## src/rtl/victim_buffer_ctrl.sv

```systemverilog
// Victim buffer control/metadata: 8 slots, swap-back on hit, dirty writeback to pmem.
// Optional VICTIM_BG_DRAIN_EN: idle FSM also writes back the lowest dirty slot in the background.
module victim_buffer_ctrl #(
  parameter int width       = 256,
  parameter int OFFSET_BITS = 5
) (
  input  logic             clk,
  input  logic             rst,
  input  logic             evict_valid,
  input  logic [15:0]      evict_addr,
  input  logic             evict_dirty,
  input  logic [width-1:0] evict_data,
  output logic             evict_ready,
  input  logic             lookup_valid,
  input  logic [15:0]      lookup_addr,
  input  logic             lookup_take,
  output logic             lookup_hit,
  output logic             lookup_dirty,
  output logic [width-1:0] lookup_data,
  output logic [2:0]       arr_index,
  output logic             arr_load,
  output logic [width-1:0] arr_in,
  input  logic [width-1:0] arr_out,
  output logic [15:0]      pmem_address,
  output logic [width-1:0] pmem_wdata,
  output logic             pmem_write,
  input  logic             pmem_resp
);
  localparam int TAG_W = 16 - OFFSET_BITS;

  typedef enum logic {IDLE, DRAIN} state_e;

  state_e           state_q;
  logic [7:0]       valid_q, dirty_q;
  logic [TAG_W-1:0] tag_q [8];
  logic [2:0]       wr_ptr_q, wr_ptr_d, d_idx_q;
  logic             pmem_write_q;
  logic [15:0]      pmem_address_q;

  logic [TAG_W-1:0] ltag, etag;
  logic             hit_any, dup_any, dirty_any;
  logic [2:0]       hit_idx, dup_idx, dirty_idx, target, drain_idx;
  logic             idle, swap, wr_blocked, accept, new_dirty, drain_go;

  assign ltag = lookup_addr[15:OFFSET_BITS];
  assign etag = evict_addr[15:OFFSET_BITS];
  assign idle = (state_q == IDLE);

  // Descending scan leaves the lowest matching index in each encoder.
  always_comb begin
    hit_any   = 1'b0;
    hit_idx   = 3'd0;
    dup_any   = 1'b0;
    dup_idx   = 3'd0;
    dirty_any = 1'b0;
    dirty_idx = 3'd0;
    for (int i = 7; i >= 0; i--) begin
      if (valid_q[i] && tag_q[i] == ltag) begin
        hit_any = 1'b1;
        hit_idx = 3'(i);
      end
      if (valid_q[i] && tag_q[i] == etag) begin
        dup_any = 1'b1;
        dup_idx = 3'(i);
      end
      if (valid_q[i] && dirty_q[i]) begin
        dirty_any = 1'b1;
        dirty_idx = 3'(i);
      end
    end
  end

  assign lookup_hit = lookup_valid & idle & hit_any;
  assign swap       = lookup_hit & lookup_take & evict_valid;
  assign target     = swap ? hit_idx : (dup_any ? dup_idx : wr_ptr_q);
  assign wr_blocked = valid_q[wr_ptr_q] & dirty_q[wr_ptr_q];
  assign accept     = idle & evict_valid & ~rst
                    & ~(lookup_valid & ~(lookup_hit & lookup_take))
                    & ~((target == wr_ptr_q) & wr_blocked);
  assign new_dirty  = (!swap && dup_any) ? (dirty_q[target] | evict_dirty) : evict_dirty;
  assign wr_ptr_d   = (accept && target == wr_ptr_q) ? wr_ptr_q + 3'd1 : wr_ptr_q;

`ifdef VICTIM_BG_DRAIN_EN
  assign drain_go  = (evict_valid & wr_blocked) | dirty_any;
`else
  assign drain_go  = evict_valid & wr_blocked;
`endif
  assign drain_idx = (evict_valid & wr_blocked) ? wr_ptr_q : dirty_idx;

  assign evict_ready  = accept;
  assign arr_load     = accept;
  assign arr_in       = evict_data;
  assign arr_index    = !idle ? d_idx_q : (accept ? target : (lookup_hit ? hit_idx : 3'd0));
  assign lookup_dirty = lookup_hit & dirty_q[hit_idx];
  assign lookup_data  = lookup_hit ? arr_out : '0;
  assign pmem_write   = pmem_write_q;
  assign pmem_address = pmem_address_q;
  assign pmem_wdata   = pmem_write_q ? arr_out : '0;

  always_ff @(posedge clk) begin
    if (rst) begin
      state_q        <= IDLE;
      valid_q        <= '0;
      dirty_q        <= '0;
      wr_ptr_q       <= '0;
      d_idx_q        <= '0;
      pmem_write_q   <= 1'b0;
      pmem_address_q <= '0;
    end else begin
      case (state_q)
        IDLE: begin
          wr_ptr_q <= wr_ptr_d;
          if (accept) begin
            valid_q[target] <= 1'b1;
            dirty_q[target] <= new_dirty;
            tag_q[target]   <= etag;
          end else begin
            if (lookup_hit && lookup_take) begin
              valid_q[hit_idx] <= 1'b0;
              dirty_q[hit_idx] <= 1'b0;
            end
            if (!lookup_valid && drain_go) begin
              state_q        <= DRAIN;
              d_idx_q        <= drain_idx;
              pmem_write_q   <= 1'b1;
              pmem_address_q <= {tag_q[drain_idx], {OFFSET_BITS{1'b0}}};
            end
          end
        end
        DRAIN: begin
          // Line stays resident and clean once memory has it.
          if (pmem_resp) begin
            dirty_q[d_idx_q] <= 1'b0;
            state_q          <= IDLE;
            pmem_write_q     <= 1'b0;
            pmem_address_q   <= '0;
          end
        end
        default: state_q <= IDLE;
      endcase
    end
  end
endmodule

```

## config.mk

```make
export PLATFORM = asap7
export DESIGN_NAME = victim_buffer_ctrl
export DESIGN_NICKNAME = d
export VERILOG_FILES = /design/src/rtl/victim_buffer_ctrl.sv
export SDC_FILE = /design/constraint.sdc
export NUM_CORES = 1
export LEC_CHECK = 0
export BUFFER_PORTS_ARGS = -buffer_cell BUFx2_ASAP7_75t_R
export CAP_MARGIN = 20
export CELL_PAD_IN_SITES_DETAIL_PLACEMENT = 0
export CELL_PAD_IN_SITES_GLOBAL_PLACEMENT = 1
export CORE_AREA = 1.5 1.5 44.7 44.9
export CORNER = TC
export DETAILED_ROUTE_END_ITERATION = 7
export DIE_AREA = 0 0 46.2 46.4
export PLACE_DENSITY = 0.42
export SYNTH_ARGS = -nofsm -noshare
export SYNTH_HDL_FRONTEND = slang
export SYNTH_SLANG_ARGS = --single-unit
```

## constraint.sdc

```tcl
# times in ps, capacitances in fF
create_clock -name clk -period 550 [get_ports clk]
set_input_delay 55 -clock clk [delete_from_list [all_inputs] [get_ports clk]]
set_output_delay 55 -clock clk [all_outputs]
set_load 3 [all_outputs]
```

==> results of run 1 <==
## final cells by class
class | instances | area share (%)
clock buffers | 19 | 2.34
clock inverters | 13 | 0.837
inverters | 88 | 1.12
multi-input cells | 1365 | 45.3
flip-flops and latches | 123 | 10.2
well taps | 401 | 3.34
tie cells | 5 | 0.0624
repair buffers | 1210 | 36.8
## state kept, by name, indices dropped and copies added (netlist names)
signal,cells
valid_q,8
d_idx_q,3
wr_ptr_q,3
tag_q,88
pmem_address,11
state_q,1
dirty_q,8
pmem_write,1
## worst max-delay path: stages (launching register included)
cell	delay [ps]
DFFHQNx1	72
AND2x2	32
OR5x1	46
OR5x1	70
BUFx3	31
AO21x1	20
AO21x1	20
AO21x1	21
AO211x2	29
AO21x1	28
AOI21x1	16
OA21x2	31
AND4x1	35
AO222x2	30
BUFx6f	19
## placed cells by master, fill, tap and decap left out, drive strengths merged
master / n
AO211: 9
AOI211: 1
NOR3: 9
TIELO: 5
OR5: 4
INV: 95
DFFHQN: 123
AO32: 1
AOI21: 15
OA21: 26
BUF: 1229
OA22: 2
XOR2: 14
AO22: 2
OA221: 8
AO221: 6
CKINVDC: 6
AND3: 54
AOI22: 2
AO21: 133
AND5: 2
AND4: 18
XNOR2: 136
NAND2: 95
OAI22: 18
AND2: 540
OR4: 45
OR2: 19
OA31: 5
AO222: 4
OR3: 49
OAI21: 8
NOR2: 66
NAND3: 2
OA211: 72
## through the flow
stage          TNS, ps  setup slack [ps]  hold slack, ps  cell area, sq um
6_report         -8707             -83.7            15.7               350
5_1_grt         -15035             -99.0            12.7               350
4_1_cts          -5114             -86.7            11.1               330
3_5_place_dp     -3938             -50.9            75.8               283
3_3_place_gp     -3798             -49.2            75.6               283
2_1_floorplan     -111             -34.2            64.3               212
## per-layer routing
metal  part of all wire (%)  vias up  GRT usage, %
M4                       16      731          7.99
M1                        -     7830             -
M3                       39     1669          16.6
M2                       38    12573          20.4
M6                      1.6       20          1.71
M7                    0.011        -             0
M5                      5.7      274          3.27
## cells by family (layout without fill, tap and decap cells)
logic type	count (synthesis)	in the layout
AND/OR/NAND/NOR	903	903
XOR/XNOR	150	150
flip-flops	123	123
AO/OA/AOI/OAI	312	312
other	1	5
buffers and inverters	497	1330
## final timing paths
check / from / to / slack [ps] / depth (start not counted)
hold reg to reg: pmem_write / pmem_write / 76 / 2
setup / recovery: tag_q[6][3] / arr_index[1] / -84 / 14
hold / removal: evict_addr[6] / tag_q[6][1] / 16 / 2
setup reg to reg: tag_q[6][3] / valid_q[2] / -34 / 17
## power by group through the flow
stage / clock network, mW / registers [mW] / logic, mW
final: 0.532 / 0.329 / 0.351
after global routing: 0.549 / 0.330 / 0.362
after CTS: 0.536 / 0.329 / 0.338
after detailed placement: 0 / 0.337 / 0.325
after global placement: 0 / 0.338 / 0.325
after floorplan: 0 / 0.341 / 0.231
## timing repair
| action | 4_1_cts | 5_1_grt |
|---|---|---|
| pin swaps | 51 | 64 |
| setup buffers | 33 | 23 |
| hold buffers | 0 | 0 |
| gates cloned | 33 | 9 |
| setup endpoints to repair | 362 | 379 |
| resized for setup | 717 | 379 |
==> key figures, run 1 <==
Synthesis
  – Post-synth top flop: DFFHQNx1
  – Syn avg cell area: 0.106 sq um
  – Xor/xnor cell area share of the yosys netlist: 11.4%
  – Cell with the most instances after synthesis: AND2x2
  – Top post-synthesis cells by area: AND2x2 (22%), DFFHQNx1 (17%), BUFx2 (14%)
  – Post-synthesis simple-gate area fraction: 38.4%
  – Adder-Cell Fraction of Synth Area: 0%
  – #FFs+latches synth: 123
  – List of most frequent post-synthesis cells: AND2x2 (540), BUFx2 (394), AO21x1 (133)
  – Post-synthesis compound-gate area fraction: 17.0%
  – Post-Syn Area: 211 sq um
  – Area fraction of the dominant cell type after synthesis: 22.4%
  – Largest family of logic cells by synthesized area: simple AND/OR/NAND/NOR gates
  – Sequential area share after synthesis: 17.0%
  – Synth async-reset ratio: 0%
  – Cell taking the most area after synthesis: AND2x2
  – Yosys cell types: 41
  – Post-Synthesis Cells: 1986
  – Yosys warns: 1

Flow run
  – Max Cap Viol: 0

Timing
  – Slew Viols, Final: 0
  – Period minus WS final: 634 ps
  – Least-Margin Pin Slew: 163 ps
  – Slew margin rel.: 49.1%
  – Period utilization: 115%
  – Final setup fails: 371
  – Final Hold Fails: 0
  – Worst setup margin: -83.7 ps
  – Final Skew: 7.98 ps
  – Max Clk Rate: 1.58 GHz
  – Unrepaired setup endpoints after global routing: true

Worst setup path
  – Critical path fanouts, max: 4
  – CP startpoint kind: flip-flop
  – CP required: 495 ps
  – Worst setup path class: flip-flop to primary output
  – Critical path arrival: 579 ps
  – Worst Setup End Kind: primary output

Clock network
  – Clock Path Buffers: 2
  – Clock-pin slew on the worst setup and hold paths: 14 ps
  – Worst-Skew Late Latency: 71 ps
  – TritonCTS Sinks: 123
  – H-tree levels: 4
  – Clock root buffer: BUFx16f
  – CTS tree: built
  – CTS buffer count: 17

Cells and area
  – Final Util: 18.8%
  – Net count, final: 3361
  – Layout cell share with drive strength beyond 1: 75.8%
  – Fill count: 7950
  – Multi-input logic area: 159 sq um
  – Area Growth Syn to Fin: 66.1%
  – Register Area: 35.9 sq um
  – Non-Filler Instances: 3224
  – # diodes: 0

Detailed routing
  – M2 Wirelength: 7070 um
  – Routed WL per cell: 5.82 um
  – Avg Vias per Cell: 7.16
  – Detail Route Antenna Nets: 0
  – WL M3: 7380 um
  – First-pass detailed-route iteration total: 4
  – Initial DRC Count: 326
  – Routed WL: 18700 um
  – Total number of vias: 23097
  – WL M4: 2920 um
  – DRC violations left: 0

Status
  – Outcome: complete, but fails checks
  – Failing checks: negative setup slack

Power and ir drop
  – Tot Pwr: 1.21 mW
  – Max IR drop VDD: 3390 uV
  – Switch Pwr: 0.359 mW
  – Leakage: 530 nW
  – Comb power frac: 29.0%
  – Register share of total power: 27.1%
  – Pint: 0.852 mW
  – Sw Share: 29.6%
  – PwrDens: 3460 nW/um^2
  – Clock share of power: 43.9%

Global route
  – Vias in the first global route: 20007
  – GRT overflow: 0
  – Tot GR Track Use: 9.91%
  – First-pass GRT wire length: 22400 um
  – Largest net degree at the start of global routing: 78

Placement
  – HPWL after detailed placement: 16400 um
  – Cell count after placement: 3108
  – # port buffers: 815
  – Routability cong.: 0.654

Floorplan
  – Die ar.: 2140 sq um
  – Die Y: 46.4 um
  – Core box area: 1860 sq um
  – Starting Density: 11.3%
  – I/O pin cnt: 1343
  – # rows: 160
  – Die width: 46.2 um

Hold path
  – Hold WC Path Type: input port to flip-flop
(Power assumes the default switching activity.)
==> run 2, diff against run 1 <==
--- a/config.mk
+++ b/config.mk
@@ -13,7 +13,8 @@
 export CORNER = TC
 export DETAILED_ROUTE_END_ITERATION = 7
 export DIE_AREA = 0 0 46.2 46.4
-export PLACE_DENSITY = 0.42
+export PLACE_DENSITY = 0.41
+export SKIP_LAST_GASP = 1
 export SYNTH_ARGS = -nofsm -noshare
 export SYNTH_HDL_FRONTEND = slang
 export SYNTH_SLANG_ARGS = --single-unit
==> run 2 against run 1 <==
Net effect:
- the run still ends with negative setup slack unresolved
- worst setup slack better by 14 ps
- clock power down 4.7%
- combinational power down 6.6%
- largest cell class unchanged
- largest power group unchanged
- highest routed layer unchanged
==> key figures, run 2 (same netlist as run 1, synthesis figures left out) <==
Power and ir drop
  – Tot Pwr: 1.16 mW (was 1.21 mW)
  – Switch Pwr: 0.328 mW (was 0.359 mW)
  – PwrDens: 3410 nW/um^2 (was 3460 nW/um^2)
  – Pint: 0.834 mW (was 0.852 mW)
  – Clock share of power: 43.6% (was 43.9%)
  – Leakage: 513 nW (was 530 nW)
  – Register share of total power: 28.1% (was 27.1%)
  – Comb power frac: 28.2% (was 29.0%)
  – Sw Share: 28.2% (was 29.6%)
  – Max IR drop VDD: 3040 uV (was 3390 uV)

Timing
  – Final Hold Fails: 0 (unchanged)
  – Period utilization: 113% (was 115%)
  – Unrepaired setup endpoints after global routing: true (unchanged)
  – Final setup fails: 298 (was 371)
  – Slew Viols, Final: 0 (unchanged)
  – Final Skew: 11.1 ps (was 7.98 ps)
  – Period minus WS final: 620 ps (was 634 ps)
  – Slew margin rel.: 59.2% (was 49.1%)
  – Max Clk Rate: 1.61 GHz (was 1.58 GHz)
  – Least-Margin Pin Slew: 131 ps (was 163 ps)
  – Worst setup margin: -70.2 ps (was -83.7 ps)

Placement
  – HPWL after detailed placement: 16000 um (was 16400 um)
  – Routability cong.: 0.635 (was 0.654)
  – Place WS: -42.1 ps (was -50.9 ps)
  – Placed inst area: 279 sq um (was 283 sq um)
  – # port buffers: 815 (unchanged)

Global route
  – Vias in the first global route: 19681 (was 20007)
  – First-pass GRT wire length: 22000 um (was 22400 um)
  – Largest net degree at the start of global routing: 81 (was 78)
  – GRT overflow: 0 (unchanged)
  – Tot GR Track Use: 9.68% (was 9.91%)

Cells and area
  – Max FFs per register: 88 (unchanged)
  – Biggest register: tag_q (unchanged)
  – Commonest non-fill, non-tap cell in the layout: BUFx2 (unchanged)
  – Final Util: 18.3% (was 18.8%)
  – Layout cell share with drive strength beyond 1: 73.6% (was 75.8%)
  – # diodes: 0 (unchanged)
  – Commonest cells after routing, fill and taps aside: BUFx2 (558), BUFx6f (306), AND2x2 (284) (was BUFx2 (566), BUFx6f (304), AND2x2 (292))
  – Fill count: 7913 (was 7950)
  – Net count, final: 3312 (was 3361)
  – Area Growth Syn to Fin: 61.6% (was 66.1%)
  – Final instance area: 341 sq um (was 350 sq um)

Worst setup path
  – Worst setup path class: flip-flop to primary output (unchanged)
  – CP required: 495 ps (about the same)
  – Worst-path cell chain: BUFx6f > XNOR2x2 > OR4x1 > OR4x1 > NAND2x2 > AO21x1 > BUFx3 > NOR2x1 > OA21x2 > OR3x1 > AOI21x1 > OA21x2 > AND4x1 > AO221x1 > BUFx3 (was AND2x2 > OR5x1 > OR5x1 > BUFx3 > AO21x1 > AO21x1 > AO21x1 > AO211x2 > AO21x1 > AOI21x1 > OA21x2 > AND4x1 > AO222x2 > BUFx6f)
  – CP startpoint kind: flip-flop (unchanged)
  – Critical path fanouts, max: 4 (unchanged)
  – CP max stage cell: DFFHQNx1 (unchanged)
  – Worst Setup End Kind: primary output (unchanged)
  – Largest stage delay, worst path: 60 ps (was 72 ps)
  – Critical path arrival: 565 ps (was 579 ps)

Clock network
  – H-tree levels: 4 (unchanged)
  – Cts hold-fix bufs: 0 (unchanged)
  – TritonCTS Sinks: 123 (unchanged)
  – Clock-pin slew on the worst setup and hold paths: 14 ps (about the same)
  – Worst-Skew Late Latency: 72 ps (was 71 ps)
  – CTS tree: built (unchanged)
  – CTS buffer count: 17 (unchanged)
  – Clock root buffer: BUFx16f (unchanged)
  – Clock Path Buffers: 2 (unchanged)

Floorplan
  – Core box area: 1860 sq um (unchanged)
  – Die ar.: 2140 sq um (unchanged)
  – Die width: 46.2 um (unchanged)
  – Die Y: 46.4 um (unchanged)
  – Starting Density: 11.3% (unchanged)
  – I/O pin cnt: 1343 (unchanged)
  – # rows: 160 (unchanged)

Detailed routing
  – Initial DRC Count: 329 (was 326)
  – Routed WL: 18200 um (was 18700 um)
  – Total number of vias: 22558 (was 23097)
  – Avg Vias per Cell: 7.10 (was 7.16)
  – First-pass detailed-route iteration total: 4 (unchanged)
  – Routed WL per cell: 5.72 um (was 5.82 um)
  – Detail Route Antenna Nets: 0 (unchanged)
  – DRC violations left: 0 (unchanged)

Hold path
  – Hold WC Path Type: input port to flip-flop (unchanged)

Flow run
  – Max Cap Viol: 0 (unchanged)

Status
  – Failing checks: negative setup slack (unchanged)
  – Outcome: complete, but fails checks (unchanged)
## run 2: cell types whose count changed in the layout (fill, tap and decap cells not counted), sizes merged
cell     previous run  this run
CKINVDC             6         0
INV                95        98
BUF              1229      1183
## run 2: stage by stage
| step | instances | hold slack [ps] | TNS, ps |
|---|---|---|---|
| 2_1_floorplan | 1990 | 64.3 | -111 |
| 3_5_place_dp | 3071 | 76.7 | -3129 |
| 4_1_cts | 3169 | 11.0 | -6492 |
| 3_3_place_gp | 3071 | 75.7 | -2932 |
| 5_1_grt | 3175 | 9.97 | -14691 |
| 6_report | 3175 | 16.3 | -9632 |
## run 2: area by class of cell
| type | instances | area (sq um) | share of cell area, % |
|---|---|---|---|
| clock buffer | 22 | 8.46 | 2.48 |
| tap | 401 | 11.7 | 3.43 |
| multi-input combinational | 1365 | 156 | 45.9 |
| sequential | 123 | 35.9 | 10.5 |
| inverter | 88 | 3.91 | 1.15 |
| clock inverter | 10 | 0.948 | 0.278 |
| tie | 5 | 0.219 | 0.0642 |
| timing repair buffer | 1161 | 123 | 36.2 |
## run 2: repair_timing
action                     CTS  global route
gates resized for setup    809           219
setup endpoints to repair  272           342
pin swaps                   44            46
cloned                      31             4
hold endpoints to repair     0             0
setup buffers               38            27
## run 2: worst paths after layout
kind	cells after the start	end	start	slack, ps
worst max register to register	17	valid_q[6]	tag_q[1][0]	-20
worst min-delay path	2	tag_q[6][9]	evict_addr[14]	16
worst min register to register	2	pmem_write	pmem_write	76
worst max-delay path	15	arr_index[0]	tag_q[1][0]	-70
## run 2: routing by layer
| layer | wire (um) | vias to the layer above | track usage (%) | share of wire (%) |
|---|---|---|---|---|
| M1 | - | 7733 | - | - |
| M2 | 6760 | 12140 | 19.6 | 37 |
| M3 | 6930 | 1687 | 16.0 | 38 |
| M4 | 3280 | 696 | 9.22 | 18 |
| M5 | 940 | 286 | 2.73 | 5.2 |
| M6 | 242 | 16 | 1.22 | 1.3 |
| M7 | 1 | - | 0 | 0.0055 |
## run 2: critical path, delay by kind of cell, from the launching register on
family          cells  cell delay [ps]
compound gates      5              129
xor+xnor            1               35
simple gates        6              193
buf+inv             3               68
flops               1               60
## run 2: power by group through the flow
stage                     clock, mW  combinational, mW  sequential (mW)
after floorplan                   0              0.231            0.341
final                         0.507              0.328            0.327
after global routing          0.524              0.340            0.329
after CTS                     0.513              0.324            0.328
after detailed placement          0              0.316            0.335
after global placement            0              0.317            0.335
==> run 3, diff against run 2 <==
--- a/config.mk
+++ b/config.mk
@@ -5,7 +5,7 @@
 export SDC_FILE = /design/constraint.sdc
 export NUM_CORES = 1
 export LEC_CHECK = 0
-export BUFFER_PORTS_ARGS = -buffer_cell BUFx2_ASAP7_75t_R
+export BUFFER_PORTS_ARGS = -buffer_cell BUFx4_ASAP7_75t_R
 export CAP_MARGIN = 20
 export CELL_PAD_IN_SITES_DETAIL_PLACEMENT = 0
 export CELL_PAD_IN_SITES_GLOBAL_PLACEMENT = 1
==> constraint.sdc (replaced) <==
# times in ps, capacitances in fF
create_clock -name clk -period 520 [get_ports clk]
set_input_delay 52 -clock clk [delete_from_list [all_inputs] [get_ports clk]]
set_output_delay 52 -clock clk [all_outputs]
set_load 3 [all_outputs]
==> run 3 against run 2 <==
Net effect:
- the flow still finishes with violations (negative setup slack)
- worst setup slack worse by 37 ps
- critical path type unchanged
- via count up 2.8%
- cell count up 1.2%
==> key figures, run 3 (same netlist as run 1, synthesis figures left out) <==
Worst setup path
  – Buf+Inv Stages, Crit Path: 1 (was 3)
  – CP startpoint: tag_q[6][4] (was tag_q[1][0])
  – Worst Setup End Kind: primary output (unchanged)
  – Register-to-Register Path Depth: 18 (was 17)
  – CP required: 468 ps (was 495 ps)
  – R2R setup slack: -44 ps (was -20 ps)
  – Critical path arrival: 575 ps (was 565 ps)
  – Crit path to: arr_index[0] (unchanged)
  – FF-to-FF End: tag_q[3][6] (was valid_q[6])
  – Reg-to-Reg Start: tag_q[6][4] (was tag_q[1][0])
  – Worst setup path class: flip-flop to primary output (unchanged)
  – CP startpoint kind: flip-flop (unchanged)
  – Critical path fanouts, max: 4 (unchanged)
  – Largest stage delay, worst path: 62 ps (was 60 ps)
  – Worst-path cell chain: XNOR2x2 > OR4x1 > OR5x1 > AO221x1 > AO21x1 > OR2x2 > AND3x1 > OR3x1 > AOI21x1 > OA21x2 > AND4x1 > AO221x2 > BUFx6f (was BUFx6f > XNOR2x2 > OR4x1 > OR4x1 > NAND2x2 > AO21x1 > BUFx3 > NOR2x1 > OA21x2 > OR3x1 > AOI21x1 > OA21x2 > AND4x1 > AO221x1 > BUFx3)
  – WP depth: 13 (was 15)
  – CP max stage cell: DFFHQNx1 (unchanged)
  – Delay-heaviest family, CP: simple AND/OR/NAND/NOR gates (unchanged)

Detailed routing
  – WL M4: 2850 um (was 3280 um)
  – Total number of vias: 23192 (was 22558)
  – Routed WL: 18600 um (was 18200 um)
  – Avg Vias per Cell: 7.22 (was 7.10)
  – Initial DRC Count: 280 (was 329)
  – M2 Wirelength: 7110 um (was 6760 um)
  – WL M3: 7480 um (was 6930 um)
  – Routed WL per cell: 5.77 um (was 5.72 um)
  – Detail Route Antenna Nets: 0 (unchanged)
  – First-pass detailed-route iteration total: 5 (was 4)
  – DRC violations left: 0 (unchanged)

Global route
  – Largest net degree at the start of global routing: 85 (was 81)
  – Tot GR Track Use: 9.61% (was 9.68%)
  – First-pass GRT wire length: 21800 um (was 22000 um)
  – Vias in the first global route: 19238 (was 19681)
  – GRT overflow: 0 (unchanged)

Cells and area
  – Layout cell share with drive strength beyond 1: 75.3% (was 73.6%)
  – Biggest register: tag_q (unchanged)
  – Final Util: 19.5% (was 18.3%)
  – Area Growth Syn to Fin: 72.2% (was 61.6%)
  – Non-Filler Instances: 3214 (was 3175)
  – # diodes: 0 (unchanged)
  – Max FFs per register: 88 (unchanged)
  – Commonest cells after routing, fill and taps aside: BUFx4 (572), BUFx6f (304), AND2x2 (302) (was BUFx2 (558), BUFx6f (306), AND2x2 (284))
  – Net count, final: 3351 (was 3312)
  – Commonest non-fill, non-tap cell in the layout: BUFx4 (was BUFx2)

Clock network
  – Clock-pin slew on the worst setup and hold paths: 13 ps (was 14 ps)
  – H-tree levels: 4 (unchanged)
  – CTS buffer count: 17 (unchanged)
  – Cts hold-fix bufs: 0 (unchanged)
  – Worst-Skew Late Latency: 74 ps (was 72 ps)
  – TritonCTS Sinks: 123 (unchanged)
  – Clock root buffer: BUFx16f (unchanged)
  – Clock Path Buffers: 2 (unchanged)
  – CTS tree: built (unchanged)

Timing
  – Final Hold Fails: 0 (unchanged)
  – Period minus WS final: 627 ps
  – Least-Margin Pin Slew: 228 ps (was 131 ps)
  – Slew margin rel.: 28.6% (was 59.2%)
  – Slew Viols, Final: 0 (unchanged)
  – Period utilization: 121%
  – Final Skew: 13.3 ps (was 11.1 ps)
  – Worst setup margin: -107 ps (was -70.2 ps)
  – Final setup fails: 381 (was 298)
  – Unrepaired setup endpoints after global routing: true (unchanged)
  – Max Clk Rate: 1.59 GHz

Status
  – Outcome: complete, but fails checks (unchanged)
  – Failing checks: negative setup slack (unchanged)

Placement
  – # port buffers: 815 (unchanged)
  – Cell count after placement: 3087 (was 3071)
  – HPWL after detailed placement: 16000 um (about the same)
  – Routability cong.: 0.618 (was 0.635)

Power and ir drop
  – PwrDens: 3580 nW/um^2 (was 3410 nW/um^2)
  – Leakage: 565 nW (was 513 nW)
  – Max IR drop VDD: 3270 uV (was 3040 uV)

Floorplan
  – Die Y: 46.4 um (unchanged)
  – Starting Density: 11.3% (unchanged)
  – Core box area: 1860 sq um (unchanged)
  – # rows: 160 (unchanged)
  – I/O pin cnt: 1343 (unchanged)
  – Die ar.: 2140 sq um (unchanged)
  – Die width: 46.2 um (unchanged)

Hold path
  – Hold WC Path Type: input port to flip-flop (unchanged)

Flow run
  – Max Cap Viol: 0 (unchanged)
==> run 3: report_power, final <==
part | switching (mW) | internal, mW | total [mW]
clock | 0.151 | 0.416 | 0.567
sequential | 0.0314 | 0.321 | 0.353
combinational | 0.162 | 0.218 | 0.381
total | 0.345 | 0.955 | 1.30
==> run 3: how the worst min path moves through the flow <==
stage	from	to	slack (ps)	cells after the start
floorplan	pmem_write	pmem_write	64	2
global placement	pmem_write	pmem_write	76	2
detailed placement	pmem_write	pmem_write	76	2
CTS	rst	pmem_write	11	2
global route	evict_addr[8]	tag_q[3][3]	13	2
finish	evict_addr[8]	tag_q[3][3]	16	2
==> run 3: layout make-up <==
cell class	count	area [sq um]
Clock buffer	27	9.62
Clock inverter	5	0.408
Fill cell	7921	1500
Inverter	88	3.92
Multi-Input combinational cell	1366	158
Sequential cell	123	35.9
Tap cell	401	11.7
Tie cell	5	0.219
Timing Repair Buffer	1199	143
==> run 3: repair_timing <==
action                                  in CTS  in global routing
pin swaps                                   26                 94
endpoints found under the setup margin     381                381
resized for setup                           59                936
setup buffers                               12                 53
gates cloned                                17                 28
==> run 3: metal layers <==
| layer | global-route usage, % | part of all wire [%] | up-vias |
|---|---|---|---|
| M1 | - | - | 7812 |
| M2 | 20.0 | 38 | 12711 |
| M3 | 16.5 | 40 | 1681 |
| M4 | 7.85 | 15 | 714 |
| M5 | 2.38 | 4.6 | 256 |
| M6 | 1.52 | 1.4 | 18 |
| M7 | 0 | 0.016 | - |
==> run 3: per-stage QoR <==
stage          instance area, sq um  setup WS, ps  power, mW  setup TNS [ps]  hold slack (ps)
2_1_floorplan                   212         -61.0      0.604            -843             64.3
3_3_place_gp                    304         -72.9      0.719           -5867             75.7
3_5_place_dp                    304         -75.4      0.717           -5791             75.8
4_1_cts                         321          -125       1.29          -29788             11.3
5_1_grt                         363          -128       1.33          -27138             12.8
6_report                        363          -107       1.30          -19828             16.1
